==> config.mk <==
export PLATFORM = ihp-sg13g2
export DESIGN_NAME = coin_acceptor
export DESIGN_NICKNAME = d
export VERILOG_FILES = /design/src/rtl/vend_pkg.sv /design/src/rtl/coin_sense_sync.sv /design/src/rtl/coin_acceptor.sv
export SDC_FILE = /design/constraint.sdc
export NUM_CORES = 1
export LEC_CHECK = 0
export ABC_AREA = 1
export BUFFER_PORTS_ARGS = -buffer_cell sg13g2_buf_4
export CORE_AREA = 22 22 110 96
export DETAILED_ROUTE_END_ITERATION = 10
export DIE_AREA = 0 0 132 118
export GPL_ROUTABILITY_DRIVEN = 0
export PLACE_DENSITY = 0.75
export SLEW_MARGIN = 20
export SYNTH_ARGS = -nofsm -noshare
export SYNTH_HDL_FRONTEND = slang
export SYNTH_SLANG_ARGS = --single-unit
==> constraint.sdc <==
create_clock -name clock -period 1 [get_ports clock]
set_input_delay 0.25 -clock clock [delete_from_list [all_inputs] [get_ports clock]]
set_output_delay 0.25 -clock clock [all_outputs]
set_load 0.005 [all_outputs]
==> src/rtl/vend_pkg.sv <==
// Shared coin codes and coin-acceptor state encoding for the vending front end.
package vend_pkg;

    localparam logic [1:0] COIN_NONE = 2'b00;
    localparam logic [1:0] COIN_5    = 2'b01;
    localparam logic [1:0] COIN_10   = 2'b10;

    typedef enum logic [2:0] {
        IDLE     = 3'd0,
        MEASURE  = 3'd1,
        HOLD     = 3'd2,
        COOLDOWN = 3'd3,
        JAM      = 3'd4
    } acc_state_t;

endpackage

==> src/rtl/coin_sense_sync.sv <==
// Two-flop synchronizer for the raw chute sensor plus rising-edge detect.
module coin_sense_sync (
    input  logic clock,
    input  logic reset,
    input  logic coin_sense,
    output logic sense_s,
    output logic rise
);

    logic meta;
    logic sense_r;

    // Synchronizer chain and one-cycle delayed copy for edge detection
    always_ff @(posedge clock or negedge reset) begin
        if (!reset) begin
            meta    <= 1'b0;
            sense_s <= 1'b0;
            sense_r <= 1'b0;
        end else begin
            meta    <= coin_sense;
            sense_s <= meta;
            sense_r <= sense_s;
        end
    end

    assign rise = sense_s & ~sense_r;

endmodule

==> src/rtl/coin_acceptor.sv <==
// Coin discriminator: classifies coins by sense-pulse width and emits a
// one-cycle coin code, reject pulse, jam level and accepted-coin count.
module coin_acceptor #(
    parameter int unsigned CNT_W      = 8,
    parameter int unsigned NICKEL_MIN = 4,
    parameter int unsigned NICKEL_MAX = 8,
    parameter int unsigned DIME_MIN   = 12,
    parameter int unsigned DIME_MAX   = 20,
    parameter int unsigned JAM_LIMIT  = 64,
    parameter int unsigned COOLDOWN   = 3
) (
    input  logic       clock,
    input  logic       reset,
    input  logic       coin_sense,
    input  logic       newspaper,
    output logic [1:0] coin,
    output logic       reject,
    output logic       jam,
    output logic [7:0] accepted_count
);

    import vend_pkg::*;

    localparam logic [CNT_W-1:0] CNT_MAX = '1;

    logic             sense_s;
    logic             rise;
    acc_state_t       state_q, state_d;
    logic [CNT_W-1:0] cnt_q, cnt_d;
    logic [CNT_W-1:0] cool_q, cool_d;
    logic [1:0]       code_q, code_d;
    logic [1:0]       coin_d;
    logic             reject_d;
    logic             jam_d;
    logic [7:0]       count_d;

    coin_sense_sync u_sync (
        .clock      (clock),
        .reset      (reset),
        .coin_sense (coin_sense),
        .sense_s    (sense_s),
        .rise       (rise)
    );

    // State, counters and registered outputs
    always_ff @(posedge clock or negedge reset) begin
        if (!reset) begin
            state_q        <= IDLE;
            cnt_q          <= '0;
            cool_q         <= '0;
            code_q         <= COIN_NONE;
            coin           <= COIN_NONE;
            reject         <= 1'b0;
            jam            <= 1'b0;
            accepted_count <= '0;
        end else begin
            state_q        <= state_d;
            cnt_q          <= cnt_d;
            cool_q         <= cool_d;
            code_q         <= code_d;
            coin           <= coin_d;
            reject         <= reject_d;
            jam            <= jam_d;
            accepted_count <= count_d;
        end
    end

    // Next-state, pulse-width measurement and output decode
    always_comb begin
        state_d  = state_q;
        cnt_d    = cnt_q;
        cool_d   = cool_q;
        code_d   = code_q;
        coin_d   = COIN_NONE;
        reject_d = 1'b0;
        jam_d    = 1'b0;
        count_d  = accepted_count;

        case (state_q)
            IDLE: begin
                if (rise) begin
                    state_d = MEASURE;
                    cnt_d   = CNT_W'(1);
                end
            end

            MEASURE: begin
                if (sense_s) begin
                    if (cnt_q != CNT_MAX) begin
                        cnt_d = cnt_q + CNT_W'(1);
                    end
                    if (32'(cnt_d) == JAM_LIMIT) begin
                        state_d = JAM;
                        jam_d   = 1'b1;
                    end
                end else if (32'(cnt_q) >= NICKEL_MIN && 32'(cnt_q) <= NICKEL_MAX) begin
                    code_d  = COIN_5;
                    state_d = HOLD;
                end else if (32'(cnt_q) >= DIME_MIN && 32'(cnt_q) <= DIME_MAX) begin
                    code_d  = COIN_10;
                    state_d = HOLD;
                end else begin
                    reject_d = 1'b1;
                    cool_d   = '0;
                    state_d  = vend_pkg::COOLDOWN;
                end
            end

            // Keep the coin parked while the vending FSM is dispensing
            HOLD: begin
                if (!newspaper) begin
                    coin_d  = code_q;
                    count_d = accepted_count + 8'd1;
                    cool_d  = '0;
                    state_d = vend_pkg::COOLDOWN;
                end
            end

            vend_pkg::COOLDOWN: begin
                if (32'(cool_q) + 32'd1 >= COOLDOWN) begin
                    state_d = IDLE;
                end else begin
                    cool_d = cool_q + CNT_W'(1);
                end
            end

            JAM: begin
                if (sense_s) begin
                    jam_d = 1'b1;
                end else begin
                    cool_d  = '0;
                    state_d = vend_pkg::COOLDOWN;
                end
            end

            default: begin
                state_d = IDLE;
            end
        endcase
    end

endmodule

==> ihp-sg13g2_excerpts/config.mk <==
# From ihp-sg13g2/config.mk (excerpt)
# The design's config.mk overrides what is set with ?=.
export DONT_USE_CELLS += \
sg13g2_lgcp_1 \
sg13g2_sighold \
sg13g2_slgcp_1 \
sg13g2_dfrbp_2
export MIN_ROUTING_LAYER    ?= Metal2
export MAX_ROUTING_LAYER    ?= Metal5
==> ihp-sg13g2_excerpts/tech.lef <==
# From ihp-sg13g2/lef/sg13g2_tech.lef (excerpt)
LAYER Metal2
  TYPE ROUTING ;
  DIRECTION VERTICAL ;
  PITCH 0.48 ;
  WIDTH 0.20 ;
END Metal2
LAYER Metal3
  TYPE ROUTING ;
  DIRECTION HORIZONTAL ;
  PITCH 0.42 ;
  WIDTH 0.20 ;
END Metal3
LAYER Metal4
  TYPE ROUTING ;
  DIRECTION VERTICAL ;
  PITCH 0.48 ;
  WIDTH 0.20 ;
END Metal4
LAYER Metal5
  TYPE ROUTING ;
  DIRECTION HORIZONTAL ;
  PITCH 0.42 ;
  WIDTH 0.20 ;
END Metal5
# From ihp-sg13g2/lef/sg13g2_stdcell.lef (excerpt)
SITE CoreSite
  CLASS CORE ;
  SIZE 0.48 BY 3.78 ;
END CoreSite
==> ihp-sg13g2_excerpts/setRC.tcl <==
# From ihp-sg13g2/setRC.tcl (excerpt)
# Resistance in kohm and capacitance in pF, per um of wire. Final timing uses extracted values instead.
set_layer_rc -layer Metal2 -resistance 2.53519E-03 -capacitance 1.69121E-04
set_layer_rc -layer Metal3 -resistance 1.54329E-03 -capacitance 1.82832E-04
set_layer_rc -layer Metal4 -resistance 6.31424E-04 -capacitance 1.66454E-04
set_layer_rc -layer Metal5 -resistance 6.84051E-04 -capacitance 8.57431E-05
set_wire_rc -signal -resistance 2.07259E-03 -capacitance 1.73072E-04
set_wire_rc -clock -resistance 2.48603E-03 -capacitance 1.44812E-04
==> ihp-sg13g2_excerpts/cells.lib <==
/* Parts of the Liberty data used for synthesis and timing (excerpt, values as in the source).
   Cells: for some kinds of gate, the type with the most total area after synthesis (run 1). It also
   covers part of the worst setup path after synthesis (run 1). Some of that path's arcs have their
   delay table, with only the index points near the path's slews and loads. Where several tables fit
   an arc's edges, the slowest sets its delay; tables that set no delay on this path are left out.
   Everything else is left out. */
/* ihp-sg13g2/lib/sg13g2_stdcell_typ_1p20V_25C.lib */
library (sg13g2_stdcell_typ_1p20V_25C) {
  delay_model : table_lookup;
  capacitive_load_unit (1,pf);
  leakage_power_unit : "1pW";
  time_unit : "1ns";
  voltage_unit : "1V";
  nom_temperature : 25;
  nom_voltage : 1.2;
  operating_conditions (sg13g2_stdcell_typ_1p20V_25C) {
    process : 1;
    temperature : 25;
    voltage : 1.2;
  }
  lu_table_template (TIMING_DELAY_7x7ds1) {
    variable_1 : input_net_transition;
    variable_2 : total_output_net_capacitance;
  }
  cell (sg13g2_a21oi_1) {
    area : 9.072;
    cell_leakage_power : 114.477;
    pin (Y) {
      direction : "output";
      function : "!((A1*A2)+B1)";
    }
    pin (A1) {
      direction : "input";
      capacitance : 0.00301392;
    }
    pin (A2) {
      direction : "input";
      capacitance : 0.00304949;
    }
    pin (B1) {
      direction : "input";
      capacitance : 0.00287829;
    }
  }
  cell (sg13g2_dfrbpq_1) {
    area : 48.9888;
    cell_leakage_power : 510.516;
    pin (Q) {
      direction : "output";
      function : "IQ";
      timing () {
        related_pin : "CLK";
        timing_sense : non_unate;
        timing_type : rising_edge;
        cell_rise (TIMING_DELAY_7x7ds1) {
          index_1 ("0.0186, 0.0966");
          index_2 ("0.0234, 0.039, 0.0648");
          values ( \
            "0.221556, 0.264872, 0.336742", \
            "0.259702, 0.303134, 0.374646" \
          );
        }
      }
    }
    pin (CLK) {
      direction : "input";
      capacitance : 0.00276968;
    }
    pin (D) {
      direction : "input";
      capacitance : 0.00141962;
    }
    pin (RESET_B) {
      direction : "input";
      capacitance : 0.00508666;
    }
    ff (IQ,IQN) {
      clear : "RESET_B'";
      clocked_on : "CLK";
      next_state : "D";
    }
  }
  cell (sg13g2_inv_2) {
    area : 7.2576;
    pin (Y) {
      direction : "output";
      function : "!(A)";
      timing () {
        related_pin : "A";
        timing_sense : negative_unate;
        timing_type : combinational;
        cell_rise (TIMING_DELAY_7x7ds1) {
          index_1 ("0.0966, 0.174, 0.3294");
          index_2 ("0.001, 0.0468");
          values ( \
            "0.0336635, 0.126716", \
            "0.0413265, 0.160105", \
            "0.0504743, 0.212087" \
          );
        }
      }
    }
    pin (A) {
      direction : "input";
      capacitance : 0.00567488;
    }
  }
  cell (sg13g2_nand2_1) {
    area : 7.2576;
    cell_leakage_power : 81.2456;
    pin (Y) {
      direction : "output";
      function : "!(A*B)";
    }
    pin (A) {
      direction : "input";
      capacitance : 0.00288593;
    }
    pin (B) {
      direction : "input";
      capacitance : 0.00297812;
    }
  }
  cell (sg13g2_nand3_1) {
    area : 9.072;
    pin (Y) {
      direction : "output";
      function : "!(A*B*C)";
      timing () {
        related_pin : "A";
        timing_sense : negative_unate;
        timing_type : combinational;
        cell_fall (TIMING_DELAY_7x7ds1) {
          index_1 ("0.0186, 0.0966, 0.174, 0.3294");
          index_2 ("0.001, 0.0234, 0.039");
          values ( \
            "0.0439296, 0.180243, 0.273306", \
            "0.0694206, 0.217081, 0.310674", \
            "0.0856332, 0.252329, 0.347774", \
            "0.108146, 0.311207, 0.416124" \
          );
        }
      }
    }
    pin (A) {
      direction : "input";
      capacitance : 0.00287977;
    }
    pin (B) {
      direction : "input";
      capacitance : 0.00300949;
    }
    pin (C) {
      direction : "input";
      capacitance : 0.00297917;
    }
  }
  cell (sg13g2_nor2_1) {
    area : 7.2576;
    cell_leakage_power : 82.9235;
    pin (Y) {
      direction : "output";
      function : "!(A+B)";
    }
    pin (A) {
      direction : "input";
      capacitance : 0.00304068;
    }
    pin (B) {
      direction : "input";
      capacitance : 0.00291906;
    }
  }
  cell (sg13g2_nor2_2) {
    area : 10.8864;
    pin (Y) {
      direction : "output";
      function : "!(A+B)";
      timing () {
        related_pin : "B";
        timing_sense : negative_unate;
        timing_type : combinational;
        cell_rise (TIMING_DELAY_7x7ds1) {
          index_1 ("0.0186, 0.0966");
          index_2 ("0.001, 0.0234");
          values ( \
            "0.0310609, 0.0993172", \
            "0.0515849, 0.133242" \
          );
        }
      }
    }
    pin (A) {
      direction : "input";
      capacitance : 0.00580332;
    }
    pin (B) {
      direction : "input";
      capacitance : 0.00560432;
    }
  }
  cell (sg13g2_xnor2_1) {
    area : 14.5152;
    cell_leakage_power : 194.767;
    pin (Y) {
      direction : "output";
      function : "!(A^B)";
      timing () {
        related_pin : "B";
        timing_sense : positive_unate;
        timing_type : combinational;
        when : "A";
        cell_fall (TIMING_DELAY_7x7ds1) {
          index_1 ("0.0186, 0.0966");
          index_2 ("0.001, 0.0234, 0.039");
          values ( \
            "0.0719399, 0.16319, 0.226812", \
            "0.103958, 0.197621, 0.261463" \
          );
        }
      }
    }
    pin (A) {
      direction : "input";
      capacitance : 0.00562179;
    }
    pin (B) {
      direction : "input";
      capacitance : 0.00508831;
    }
  }
}
The excerpt's cells in the synthesized netlist (run 1) --
Cells by type:
- dfrbpq_1 | number 36, total area 1763.6 um^2
- nand2_1 | number 40, total area 290.3 um^2
- nor2_1 | number 19, total area 137.9 um^2
- a21oi_1 | number 12, total area 108.9 um^2
- nand3_1 | number 12, total area 108.9 um^2
- xnor2_1 | number 7, total area 101.6 um^2
- inv_2 | number 5, total area 36.3 um^2
- nor2_2 | number 3, total area 32.7 um^2
- other types (11) | number 61, total area 535.2 um^2
- total | number 195, total area 3115.3 um^2

Cell delays on the worst setup path before layout (run 1) --
OpenSTA, ideal clock, no wires.
Launch: path kind register to register, launch clock arrival 0.0000 ns
Arcs:
- dfrbpq_1 | arc CLK to Q, transitions rise to rise, input slew 0.0000 ns, fanout 6, output load 0.0236 pF, cell delay 0.2130 ns, arrival at the output 0.2130 ns
- inv_2 | arc A to Y, transitions rise to fall, input slew 0.1038 ns, fanout 2, output load 0.0085 pF, cell delay 0.0490 ns, arrival at the output 0.2619 ns
- nor3_2 | arc C to Y, transitions fall to rise, input slew 0.0335 ns, fanout 2, output load 0.0087 pF, cell delay 0.0858 ns, arrival at the output 0.3477 ns
- inv_2 | arc A to Y, transitions rise to fall, input slew 0.0938 ns, fanout 2, output load 0.0084 pF, cell delay 0.0468 ns, arrival at the output 0.3945 ns
- nor2_2 | arc B to Y, transitions fall to rise, input slew 0.0318 ns, fanout 6, output load 0.0201 pF, cell delay 0.0948 ns, arrival at the output 0.4893 ns
- nand3_1 | arc A to Y, transitions rise to fall, input slew 0.1010 ns, fanout 2, output load 0.0106 pF, cell delay 0.1344 ns, arrival at the output 0.6236 ns
- inv_2 | arc A to Y, transitions fall to rise, input slew 0.1202 ns, fanout 3, output load 0.0089 pF, cell delay 0.0534 ns, arrival at the output 0.6770 ns
- nand3_1 | arc A to Y, transitions rise to fall, input slew 0.0432 ns, fanout 2, output load 0.0073 pF, cell delay 0.0913 ns, arrival at the output 0.7684 ns
- xnor2_1 | arc B to Y, transitions fall to fall, input slew 0.0902 ns, fanout 1, output load 0.0014 pF, cell delay 0.1031 ns, arrival at the output 0.8715 ns
At the end point: data arrival time 0.8715 ns, required time 0.8772 ns, slack 0.0057 ns

==> reports/summary.md, run 1 <==
After detailed routing, the number of remaining DRC violations is 0. The tools report the element type at the critical path end as a flop. In this run the top signal layer used is Metal4. For the final number of hold-violating endpoints, the log shows 0.

In this run the critical register-to-register path is captured at cnt_q[0]$_DFFE_PN0P_. Summing every instance area after synthesis gives 0.003115 mm². The tap cell instance count was 0; the minimum setup slack among reg-to-reg paths was 0.02 ns.

After global routing the overflow that remains totals 0. Relative to the synthesized area, the layout overhead comes to 27.72%. TritonCTS built the clock tree.

The vias per cell is 5.238. The path with the worst hold slack has its endpoint at u_sync.meta$_DFF_PN0_. Entering global routing, the biggest net connects 9 pins.

The clock period minus worst slack is 0.9815 ns, and the largest buffer count on any clock path is 2. For this design, the sink count on the clock tree is 36. The run finished with clean final reports. Summing over every cut layer, the via total after detailed routing is 1430. Across the run, the number of max-cap violations was 0. The slew of the pin with the lowest slew margin was 0.1718 ns; the via count of the first global-routing pass was 1433. The register bit count reported by yosys was 36; the worst IR drop on VDD was 7314 µV.

The run gives 275 as the number of nets at the end of the flow. The startpoint identified for the worst hold timing path is coin_sense. The standard cell core area came out at 0.006309 mm².

The logs give 167.5 nW for the leakage power and 5160 µm for the total routed wirelength. Based on the critical path, the design can be clocked at up to 1019 MHz. The largest total area in the synthesized netlist belongs to sg13g2_dfrbpq_1. The fraction of layout instances using a drive strength above 1 came out at 0.2967. The top-area cell type share of the netlist area came out at 0.5661. The arrival time of the worst setup path was 1.08 ns; the worst reg2reg path depth was 8. The floorplan has 19 rows. The tools report the routed length on Metal3 as 2096 µm. The die covers 0.01558 mm².

Element type at the critical path start: a flop. The total of warnings raised by yosys is 1, and the number of antenna violations at the first check in global routing is 0. The fraction of the yosys area taken by sequential cells is 0.5661.

The top cell types in the final layout, fill and taps aside, are 40 x sg13g2_buf_1, 30 x sg13g2_nand2_1, 28 x sg13g2_dfrbpq_1. Clock skew on the completed layout was measured at 0.005271 ns. The tools report the number of distinct library cell variants in the gate-level netlist after synthesis as 19. Fill cells in the final layout number 335. For the initial standard-cell utilization of the core, the log shows 0.4938. The first global-routing pass estimated 7840 µm of wire. The final cycle utilization of the critical path was 0.9815.

After detailed routing, the average wire length per cell comes to 18.90 µm. Of all nets on the critical path, the largest fanout is 6. Across the whole layout, storage elements account for 0.001778 mm². The logs give 0.9315 for the worst slew margin relative to its limit and 0.001301 mm² for the combined area of the multi-input logic cells.

The critical register-to-register path startpoint was cnt_q[1]$_DFFE_PN0P_. Setup repair after global routing could not meet its margin everywhere. In this run the power density over the cells is 1118 mW/mm². The path type of the worst setup path was reg2reg. Setup total negative slack on the finished layout was measured at 0 ns.

The final setup violation count came out at 0. The min-delay analysis places its worst path in the category in2reg. The logs give 0.04552 for the global-route usage over all layers and 0 for the count of final max-slew check failures. The total half-perimeter wirelength after legalization and detailed placement was 3543 µm. The first detailed-routing pass ran for 4 iterations.

Clock-pin slew was measured on the worst setup and hold paths at 0.04 ns. The number of port buffers is 15. The depth of the CTS H-tree was 3. The Metal2 routed wirelength after detailed routing was 2927 µm. The leading cell type in the layout, fill and taps excluded was sg13g2_buf_1. The logs give 0.22 ns for the latest clock arrival within the worst-skew pair and 48 for the iteration-0 DRC count of the detailed router. Sorting the synthesized cells by area gives the leading types as sg13g2_dfrbpq_1 57%, sg13g2_nand2_1 9.3%, sg13g2_nor2_1 4.4%. The tools report the wire length on Metal4 as 136 µm. The run gives 199 as the post-synthesis net count.

16 I/O pins were placed. After technology mapping, the gate count stands at 195. The floorplan step set the die height to 118 µm. Each instance of the synthesized netlist takes up on average 15.98 µm². The antenna diode count was 0; the remaining antenna violation count was 0.

The number of max-fanout violations in the final report came out at 0. The cell sitting at the root of the clock tree is a sg13g2_buf_4. The tools report the number of buffers inserted during clock tree synthesis as 9. The core utilization of the finished layout is 0.6307, and the worst endpoint required time is 1.10 ns. Worst hold path stage count: 1. From left edge to right edge, the die measures 132 µm.
## cell usage after synthesis, drive strengths merged
cell and n:
nand3 12, dfrbpq 36, nand2b 2, nand4 4, nor3 3, nor2b 6
nand2 47, nor2 22, xnor2 7, xor2 2, inv 23, a22oi 1
o21ai 11, and2 7, a21oi 12
## sequential cells by signal, indices dropped and copies added, names as in the netlist, 2 cells and up
signal,flops
cool_q,8
cnt_q,8
code_q,2
coin,2
state_q,3
accepted_count,8
## area by class of cell
| class | count | share of cell area |
|---|---|---|
| Multi-Input combinational cell | 136 | 0.3269 |
| Sequential cell | 36 | 0.4469 |
| Clock inverter | 4 | 0.005472 |
| Inverter | 23 | 0.03374 |
| Timing Repair Buffer | 65 | 0.1541 |
| Clock buffer | 9 | 0.03283 |
## cells by family after synthesis
group	after synthesis	synth area share
DFF	36	0.5661
and+or+nand+nor	103	0.2784
AOI/OAI and AO/OA	24	0.07046
xor gates and xnor gates	9	0.04193
buffers and inverters	23	0.04310
## per-layer routing
layer | vias up | global-route usage
Metal1 | 803 | -
Metal2 | 598 | 0.1106
Metal3 | 29 | 0.07572
Metal4 | 0 | 0
Metal5 | - | 0
## worst max-delay path, cell delays in order, from the launching register on
cell	delay (ns)
sg13g2_dfrbpq_2	0.21
sg13g2_nand2_2	0.07
sg13g2_nor2_2	0.09
sg13g2_nand2_2	0.07
sg13g2_nor2_2	0.07
sg13g2_nand3_1	0.07
sg13g2_buf_2	0.13
sg13g2_buf_1	0.08
sg13g2_a22oi_1	0.06
## stage by stage
stage | setup WS [ns] | power (mW) | hold WS, ns | instances | area (µm²)
finish | 0.01849 | 4.450 | 0.1157 | 273 | 3979
global route | -0.06225 | 4.682 | 0.09059 | 273 | 3979
CTS | 0.0007000 | 4.282 | 0.1070 | 262 | 3798
detailed placement | -0.06968 | 3.582 | 0.1874 | 249 | 3625
global placement | 0.004053 | 3.550 | 0.1856 | 249 | 3625
floorplan | 0.005745 | 3.132 | 0.1836 | 195 | 3115
## what timing repair did
| item | CTS | global route |
|---|---|---|
| gates resized for setup | 7 | 29 |
| hold buffers | 0 | 0 |
| pin swaps | 4 | 12 |
| setup endpoints to repair | 11 | 26 |
| setup buffers | 0 | 11 |
| hold endpoints to repair | 0 | 0 |
## worst max path at each step
stage,start,end,cells past startpoint
after global routing,state_q[1]$_DFFE_PN0P_,accepted_count[2]$_DFFE_PN0P_,9
after detailed placement,state_q[1]$_DFFE_PN0P_,cool_q[0]$_DFFE_PN0P_,8
final,cnt_q[1]$_DFFE_PN0P_,cnt_q[0]$_DFFE_PN0P_,8
after global placement,state_q[0]$_DFFE_PN0P_,cool_q[6]$_DFFE_PN0P_,8
after floorplan,state_q[1]$_DFFE_PN0P_,accepted_count[6]$_DFFE_PN0P_,8
after CTS,state_q[0]$_DFFE_PN0P_,cool_q[0]$_DFFE_PN0P_,9
## where the power goes
part,switching (mW),internal [mW]
registers,0.156,2.36
logic,0.670,0.597
clock network,0.326,0.341
No activity file was read; power rests on OpenSTA's default activity.
==> run 2, diff against run 1 <==
--- a/config.mk
+++ b/config.mk
@@ -11,6 +11,7 @@
 export DETAILED_ROUTE_END_ITERATION = 10
 export DIE_AREA = 0 0 132 118
 export GPL_ROUTABILITY_DRIVEN = 0
+export MAX_ROUTING_LAYER = Metal4
 export PLACE_DENSITY = 0.75
 export SLEW_MARGIN = 20
 export SYNTH_ARGS = -nofsm -noshare
==> run 2 against run 1 <==
Effect of this change: combinational power is essentially flat; hold slack is essentially flat; wire length shrank 0.35%; clock skew shrank 0.00076 ns; non-clock buffer count is the same; critical path type unchanged; register-to-register slack is essentially flat; critical path depth is the same; clock power shrank 0.6%; fmax grew 0.87%; global-route usage grew 1.8 points; total power shrank 0.15%; largest power group unchanged; die area is the same.
==> reports/summary.md, run 2 (synthesis results as in run 1) <==
The run finished with clean final reports. The number of antenna violations at the first check in global routing was 0; the worst endpoint required time was 1.10 ns. In the detailed route, the total length drawn on Metal3 is 2104 µm. The number of buffer and inverter stages on the critical path works out to 2. In the final layout, the multi-input gates occupy 0.001301 mm². The count of maximum capacitance violations is 0, and the initial standard-cell utilization of the core is 0.4938.

Metal2 is the most crowded layer. The logs give 0.9319 for the worst slew margin relative to its limit and 0.07572 for the global routing Metal3 resource utilization. The clock passes through at most 2 buffers. The first global-routing pass estimated 7848 µm of wire. In this run the power density over the cells is 1117 mW/mm². The tap cell instance count came out at 0. For this block, wires on Metal2 add up to 2941 µm.

Element type at the critical path start: a flop. The core utilization of the finished layout is 0.6304. Setup total negative slack on the finished layout was measured at 0 ns.

Metal2 usage in global routing: 0.1103. The detailed router finished its first iteration with 34 violations. The routed layout has 1422 vias.

The first detailed-routing pass ran for 4 iterations. Final number of hold-violating endpoints: 0. Walking the worst path, the cells encountered are nand2_2 > nor2_2 > nand2_2 > nor2_2 > nand3_1 > buf_2 > buf_1 > a22oi_1.

Number of rows in the core area: 19. The fraction of layout instances using a drive strength above 1 was 0.2930; the final setup violation count was 0. The largest net degree at the start of global routing is 9, and the number of filler cells placed in the layout is 336.

The H-tree generated during clock tree synthesis spans 3 levels. The net count of the finished layout is 275. The tools report the number of clock sinks as 36. For this design the top-level I/O count stands at 16. The repair_antennas step left the layout with diodes totalling 0.

Area of the die: 0.01558 mm². The remaining antenna violation count came out at 0. Setup slack on the critical path of the routed design comes to 0.02694 ns. The final global-route overflow total was 0.

The tools report the element type at the critical path end as a flop. On the worst path, the slowest cell contributes a delay of 0.21 ns. In this run the worst path has a maximum fanout of 6. The kind of cell with the highest combined delay along the critical path is simple AND/OR/NAND/NOR gates. After detailed routing, the number of vias per cell comes to 5.209. The final cycle utilization of the critical path is 0.9731, and the Metal4 track utilization from global routing is 0.

TritonCTS created 9 clock buffers. TritonCTS built the clock tree. The logs give 167.5 nW for the leakage power and 97 µm for the wire length on Metal4. The latest clock arrival within the worst-skew pair is 0.22 ns, and the number of max-fanout violations in the final report is 0. Relative to the synthesized area, the layout overhead comes to 27.66%. On the critical path, the stage with the largest delay is an instance of sg13g2_dfrbpq_2. The wire-length estimate of the detail-placed layout is 3543 µm. In the layout the commonest cells are 41 x sg13g2_buf_1, 30 x sg13g2_nand2_1, 28 x sg13g2_dfrbpq_1.

In the final layout, the registers with the most flip-flops are accepted_count x8, cnt_q x8, cool_q x8. After clock tree synthesis, the clock-pin slew on the worst setup and hold paths is 0.04 ns. For the global-route usage over all layers, the log shows 0.06337.

The run gives 0 as the count of final max-slew check failures. The worst setup path is of the reg2reg kind. The area used by sequential logic in the layout is 0.001778 mm². The core region is 0.006309 mm². Setup repair after global routing could not meet its margin everywhere. After detailed routing, the average wire length per cell comes to 18.84 µm. The path class of the tightest hold or removal check is in2reg.

The tree is rooted in a sg13g2_buf_4. For the finished layout, the period the worst path requires is 0.9731 ns. Before CTS, the worst setup slack after placement is -0.06968 ns. On the final layout, the worst hold slack is 0.1161 ns.

In this run the vertical extent of the chip is 118 µm. The logs give 0 for the total DRC errors in the routed layout and 1028 MHz for the top achievable clock speed. Leaving out fill and tap cells, the most frequent cell in the layout is sg13g2_buf_1.

For the pin with the worst max-slew slack, the measured transition is 0.1709 ns. Wires add up to 5142 µm. For the via count of the first global-routing pass, the log shows 1440. Number of port buffers: 15. The tools report the arrival time of the worst setup path as 1.07 ns.

VDD sags by at most 7315 µV. The die is 132 µm wide. For the final setup skew, the log shows 0.004513 ns.
==> run 2: changes by cell type in the layout (fill, tap and decap cells not counted) <==
cell / previous run / this run
sg13g2_buf_1: 40 / 41
sg13g2_buf_2: 9 / 8
==> run 2: report_power, final <==
group	internal [mW]	switching [mW]	total, mW
Combinational	0.594	0.672	1.27
Clock	0.341	0.323	0.664
Sequential	2.36	0.154	2.51
==> run 2: cell type report <==
class,instances,area share
inverter,23,0.03376
sequential,36,0.4471
multi-input combinational,136,0.3271
timing repair buffer,65,0.1537
clock buffer,9,0.03285
clock inverter,4,0.005474
==> run 2: per-stage QoR <==
| stage | std cells | power (mW) | cell area (µm²) |
|---|---|---|---|
| floorplan | 195 | 3.132 | 3115 |
| global placement | 249 | 3.550 | 3625 |
| detailed placement | 249 | 3.582 | 3625 |
| CTS | 262 | 4.282 | 3798 |
| global route | 273 | 4.679 | 3977 |
| finish | 273 | 4.443 | 3977 |
==> run 2: routing by layer <==
layer | part of all wire | up-vias
Metal5 | 0 | -
Metal4 | 0.019 | 0
Metal3 | 0.41 | 18
Metal2 | 0.57 | 598
Metal1 | - | 806
==> run 2: worst paths after layout <==
| check | slack [ns] | start | end | depth (start not counted) |
|---|---|---|---|---|
| worst max-delay path | 0.03 | cnt_q[1]$_DFFE_PN0P_ | cnt_q[0]$_DFFE_PN0P_ | 8 |
| worst min-delay path | 0.12 | coin_sense | u_sync.meta$_DFF_PN0_ | 1 |
| worst max register to register | 0.03 | cnt_q[1]$_DFFE_PN0P_ | cnt_q[0]$_DFFE_PN0P_ | 8 |
| worst min register to register | 0.20 | u_sync.meta$_DFF_PN0_ | u_sync.sense_s$_DFF_PN0_ | 0 |
| max in group asynchronous | 0.56 | reset | cool_q[4]$_DFFE_PN0P_ | 2 |
| min in group asynchronous | 0.23 | reset | cool_q[6]$_DFFE_PN0P_ | 1 |
==> run 2: timing repair <==
action / 4_1_cts / 5_1_grt
pin swaps: 4 / 13
setup buffers: 0 / 11
hold endpoints to repair: 0 / 0
setup endpoints to repair: 11 / 26
resized for setup: 7 / 28
hold buffers: 0 / 0
cloned: 0 / 0
==> run 3, diff against run 2 <==
--- a/config.mk
+++ b/config.mk
@@ -5,11 +5,10 @@
 export SDC_FILE = /design/constraint.sdc
 export NUM_CORES = 1
 export LEC_CHECK = 0
-export ABC_AREA = 1
 export BUFFER_PORTS_ARGS = -buffer_cell sg13g2_buf_4
-export CORE_AREA = 22 22 110 96
+export CORE_AREA = 22 22 111 96
 export DETAILED_ROUTE_END_ITERATION = 10
-export DIE_AREA = 0 0 132 118
+export DIE_AREA = 0 0 133 118
 export GPL_ROUTABILITY_DRIVEN = 0
 export MAX_ROUTING_LAYER = Metal4
 export PLACE_DENSITY = 0.75
==> run 3 against run 2 <==
Effect of this change: the run now ends with negative setup slack unresolved; via count increased by 20%; flip-flop and latch count unchanged; register-to-register slack worse by 0.19 ns; clock-buffer cell count up 1; core utilization grew 4.1 points; design area increased by 7.6%; wire length increased by 24%.
==> reports/summary.md, run 3 <==
The commonest register cell after synthesis is sg13g2_dfrbpq_1. In the final layout, the registers with the most flip-flops are accepted_count x8, cnt_q x8, cool_q x8. The worst slew margin relative to its limit was 0.8938; the minimum hold slack was 0.1141 ns. Including well taps, the total number of placed cells is 248. Once detail routing completed, the nets flagged for antenna violations numbered 0. Counting along the longest clock path gives a buffer depth of 2. Most instantiated library cell after synthesis: sg13g2_dfrbpq_1.

The cell sitting at the root of the clock tree is a sg13g2_buf_4. The library cell occupying the most area in the post-synthesis netlist was sg13g2_dfrbpq_1. In this run the cell area of the synthesized design comes to 0.003182 mm². The routed layout has 1706 vias. Setup total negative slack on the finished layout was measured at -2.437 ns.

In this run the tool buffered the top-level ports with 15 buffer cells. In this run, post-CTS hold repair placed 0 buffers. The tools report the global-route usage over all layers as 0.07807. IR analysis of the VDD net gives a maximum drop of 7894 µV. After floorplanning, the core was sized to cover 0.006378 mm². The tool flagged a number of max-cap violations equal to 0.

Path type of the worst setup path: reg2reg. The logs give 0.5542 for the fraction of the yosys area taken by sequential cells and 1.08 ns for the worst endpoint required time. For the worst-skew pair, the clock arrives at the later sink with an insertion delay of 0.23 ns. The wire length on Metal4 is 437 µm, and the areal power density over the cells is 1060 mW/mm². The final number of hold-violating endpoints was 0. Relative to the synthesized area, the layout overhead comes to 34.49%. For this run, design rule violations remaining after detail routing come to 0. The tools report the number of nets at the end of the flow as 279. The flow inserted 0 tap cells. In this run the core area contains 19 standard-cell rows. Counting buffers and inverters, the worst setup path is 6 cells deep. The minimum setup slack among reg-to-reg paths was -0.16 ns. Area of the die: 0.01569 mm².

By area, the combinational part of the netlist is dominated by simple AND/OR/NAND/NOR gates. The first-pass iteration count of the detailed router is 4, and the iteration-0 DRC count of the detailed router is 200. The tools report the total routed wirelength as 6366 µm. The number of max-fanout violations in the final report was 0. Setup repair after global routing could not meet its margin everywhere.

Along the worst path, the maximum fanout reaches 3. The final setup slack of the worst path was -0.1598 ns. The cell count after synthesis was 175. By count the netlist is led by 36 x sg13g2_dfrbpq_1, 14 x sg13g2_and2_1, 12 x sg13g2_nand2_1, 12 x sg13g2_nor3_1, 11 x sg13g2_a21oi_1. The delay contributed by the slowest stage of the critical path came out at 0.20 ns. Final setup violation count: 26. The number of distinct library cell variants in the gate-level netlist after synthesis is 32. The final global-route overflow total was 0. The final cycle utilization of the critical path is 1.160, and the fraction of layout instances using a drive strength above 1 is 0.3058. The flow ran to the end, but the final reports show violations. After detailed routing, the average wire length per cell comes to 22.90 µm.

The worst setup path is captured at a flop. The worst hold path stage count works out to 1. A synthesized cell averages 18.19 µm². The clock edge transition at the registers on the reported setup and hold paths is 0.04 ns, and the total of warnings raised by yosys is 1.

The top achievable clock speed is 862.2 MHz. The run gives -0.09592 ns as the worst slack at placement. The die is 118 µm tall. The register bit count reported by yosys was 36; the number of clock sinks was 36. The fraction of synthesized cell area in xor and xnor cells is 0.04105.

Entering global routing, the biggest net connects 9 pins. The number of buffer and inverter stages on the critical path was 2. The run gives 0.6711 as the core utilization of the finished layout. In this run the count of I/O pins placed on the die edge is 16. Once layout is done, the placed cells without fillers occupy 0.004280 mm². In the layout the commonest cells are 58 x sg13g2_buf_1, 29 x sg13g2_dfrbpq_1, 25 x sg13g2_buf_4. At the worst endpoint, the arrival time is 1.24 ns. Leaving out fill and tap cells, the most frequent cell in the layout is sg13g2_buf_1. Synthesis produced a netlist with a net count of 179.

The first-pass GRT wire length is 9885 µm. In this design, the largest share of critical-path delay is due to simple AND/OR/NAND/NOR gates. After detailed routing, the wire length on Metal2 is 3285 µm.

Initial standard-cell utilization of the core: 0.4990. The tools report the number of antenna violations at the first check in global routing as 0. Class of the most critical hold timing path: in2reg.

Once placement finished, the instance area stood at 0.003814 mm². The width of the die is 133 µm. For the final database, setup skew stands at 0.006105 ns. The cell at the slowest stage of the critical path is sg13g2_and4_2. The final reports fail on negative setup slack. The count of final max-slew check failures is 0, and the clock period minus worst slack is 1.160 ns. The element type at the critical path start was a flop.

After legalization and detailed placement, the total HPWL measured 4313 µm. The number of buffers inserted during clock tree synthesis was 9. The signal on the critical path passes through and4_2 > nand4_1 > o21ai_1 > buf_2 > inv_2 > a221oi_1. The depth of the CTS H-tree was 3. The leakage power is 164.3 nW, and the vias per cell is 6.137.

The area fraction in compound gates after synthesis works out to 0.09290. TritonCTS built the clock tree. The repair_antennas step left the layout with diodes totalling 0. The count of placed standard cells in the final layout, fillers left out came out at 278.

The design draws 4.535 mW. Post-synthesis simple-gate area fraction: 0.2571. The top-area cell type share of the netlist area was 0.5542. For the pin with the worst max-slew slack, the measured transition is 0.2663 ns.

Routed length on Metal3: 2643 µm. The portion of netlist area occupied by mux cells was 0.005701. The via count of the first global-routing pass came out at 1698. The worst reg2reg path depth came out at 6. Ranked by total cell area, the synthesized netlist is headed by sg13g2_dfrbpq_1 55%, sg13g2_and2_1 4.0%, sg13g2_nor3_1 3.4%.
## run 3: logic make-up after synthesis
group	count (synthesis)
flops	36
mux	1
buf+inv	15
simple gates	85
xor+xnor	9
compound gates	29
## run 3: layout make-up
| class | instances | area, µm² |
|---|---|---|
| flip-flops and latches | 36 | 1776 |
| clock buffers | 10 | 137.9 |
| repair buffers | 94 | 909.0 |
| multi-input cells | 124 | 1377 |
| inverters | 10 | 58.06 |
| clock inverters | 4 | 21.77 |
| fillers | 292 | 2097 |
## run 3: layer usage
layer / global-route usage / part of all wire
Metal2: 0.1440 / 0.52
Metal3: 0.08595 / 0.42
Metal4: 0.001788 / 0.069
Metal5: - / 0
## run 3: where the power goes
group	total, mW	switching (mW)	internal, mW
combinational	1.37	0.713	0.661
sequential	2.48	0.145	2.33
clock	0.681	0.328	0.352
## run 3: worst paths after layout
check,start,endpoint
setup / recovery,cnt_q[1]$_DFFE_PN0P_,cnt_q[1]$_DFFE_PN0P_
hold / removal,coin_sense,u_sync.meta$_DFF_PN0_
hold reg to reg,u_sync.meta$_DFF_PN0_,u_sync.sense_s$_DFF_PN0_
setup reg to reg,cnt_q[1]$_DFFE_PN0P_,cnt_q[1]$_DFFE_PN0P_
min in group asynchronous,reset,cool_q[1]$_DFFE_PN0P_
max in group asynchronous,reset,coin[1]$_DFF_PN0_
## run 3: timing repair
| action | in CTS | in global routing |
|---|---|---|
| setup endpoints to repair | 24 | 29 |
| setup buffers | 13 | 9 |
| resized for setup | 16 | 26 |
| pin swaps | 16 | 24 |
| gates cloned | 0 | 0 |
## run 3: worst reg2reg max path: stages (launching register included)
cell,delay [ns]
sg13g2_dfrbpq_2,0.19
sg13g2_and4_2,0.20
sg13g2_nand4_1,0.16
sg13g2_o21ai_1,0.18
sg13g2_buf_2,0.13
sg13g2_inv_2,0.03
sg13g2_a221oi_1,0.12
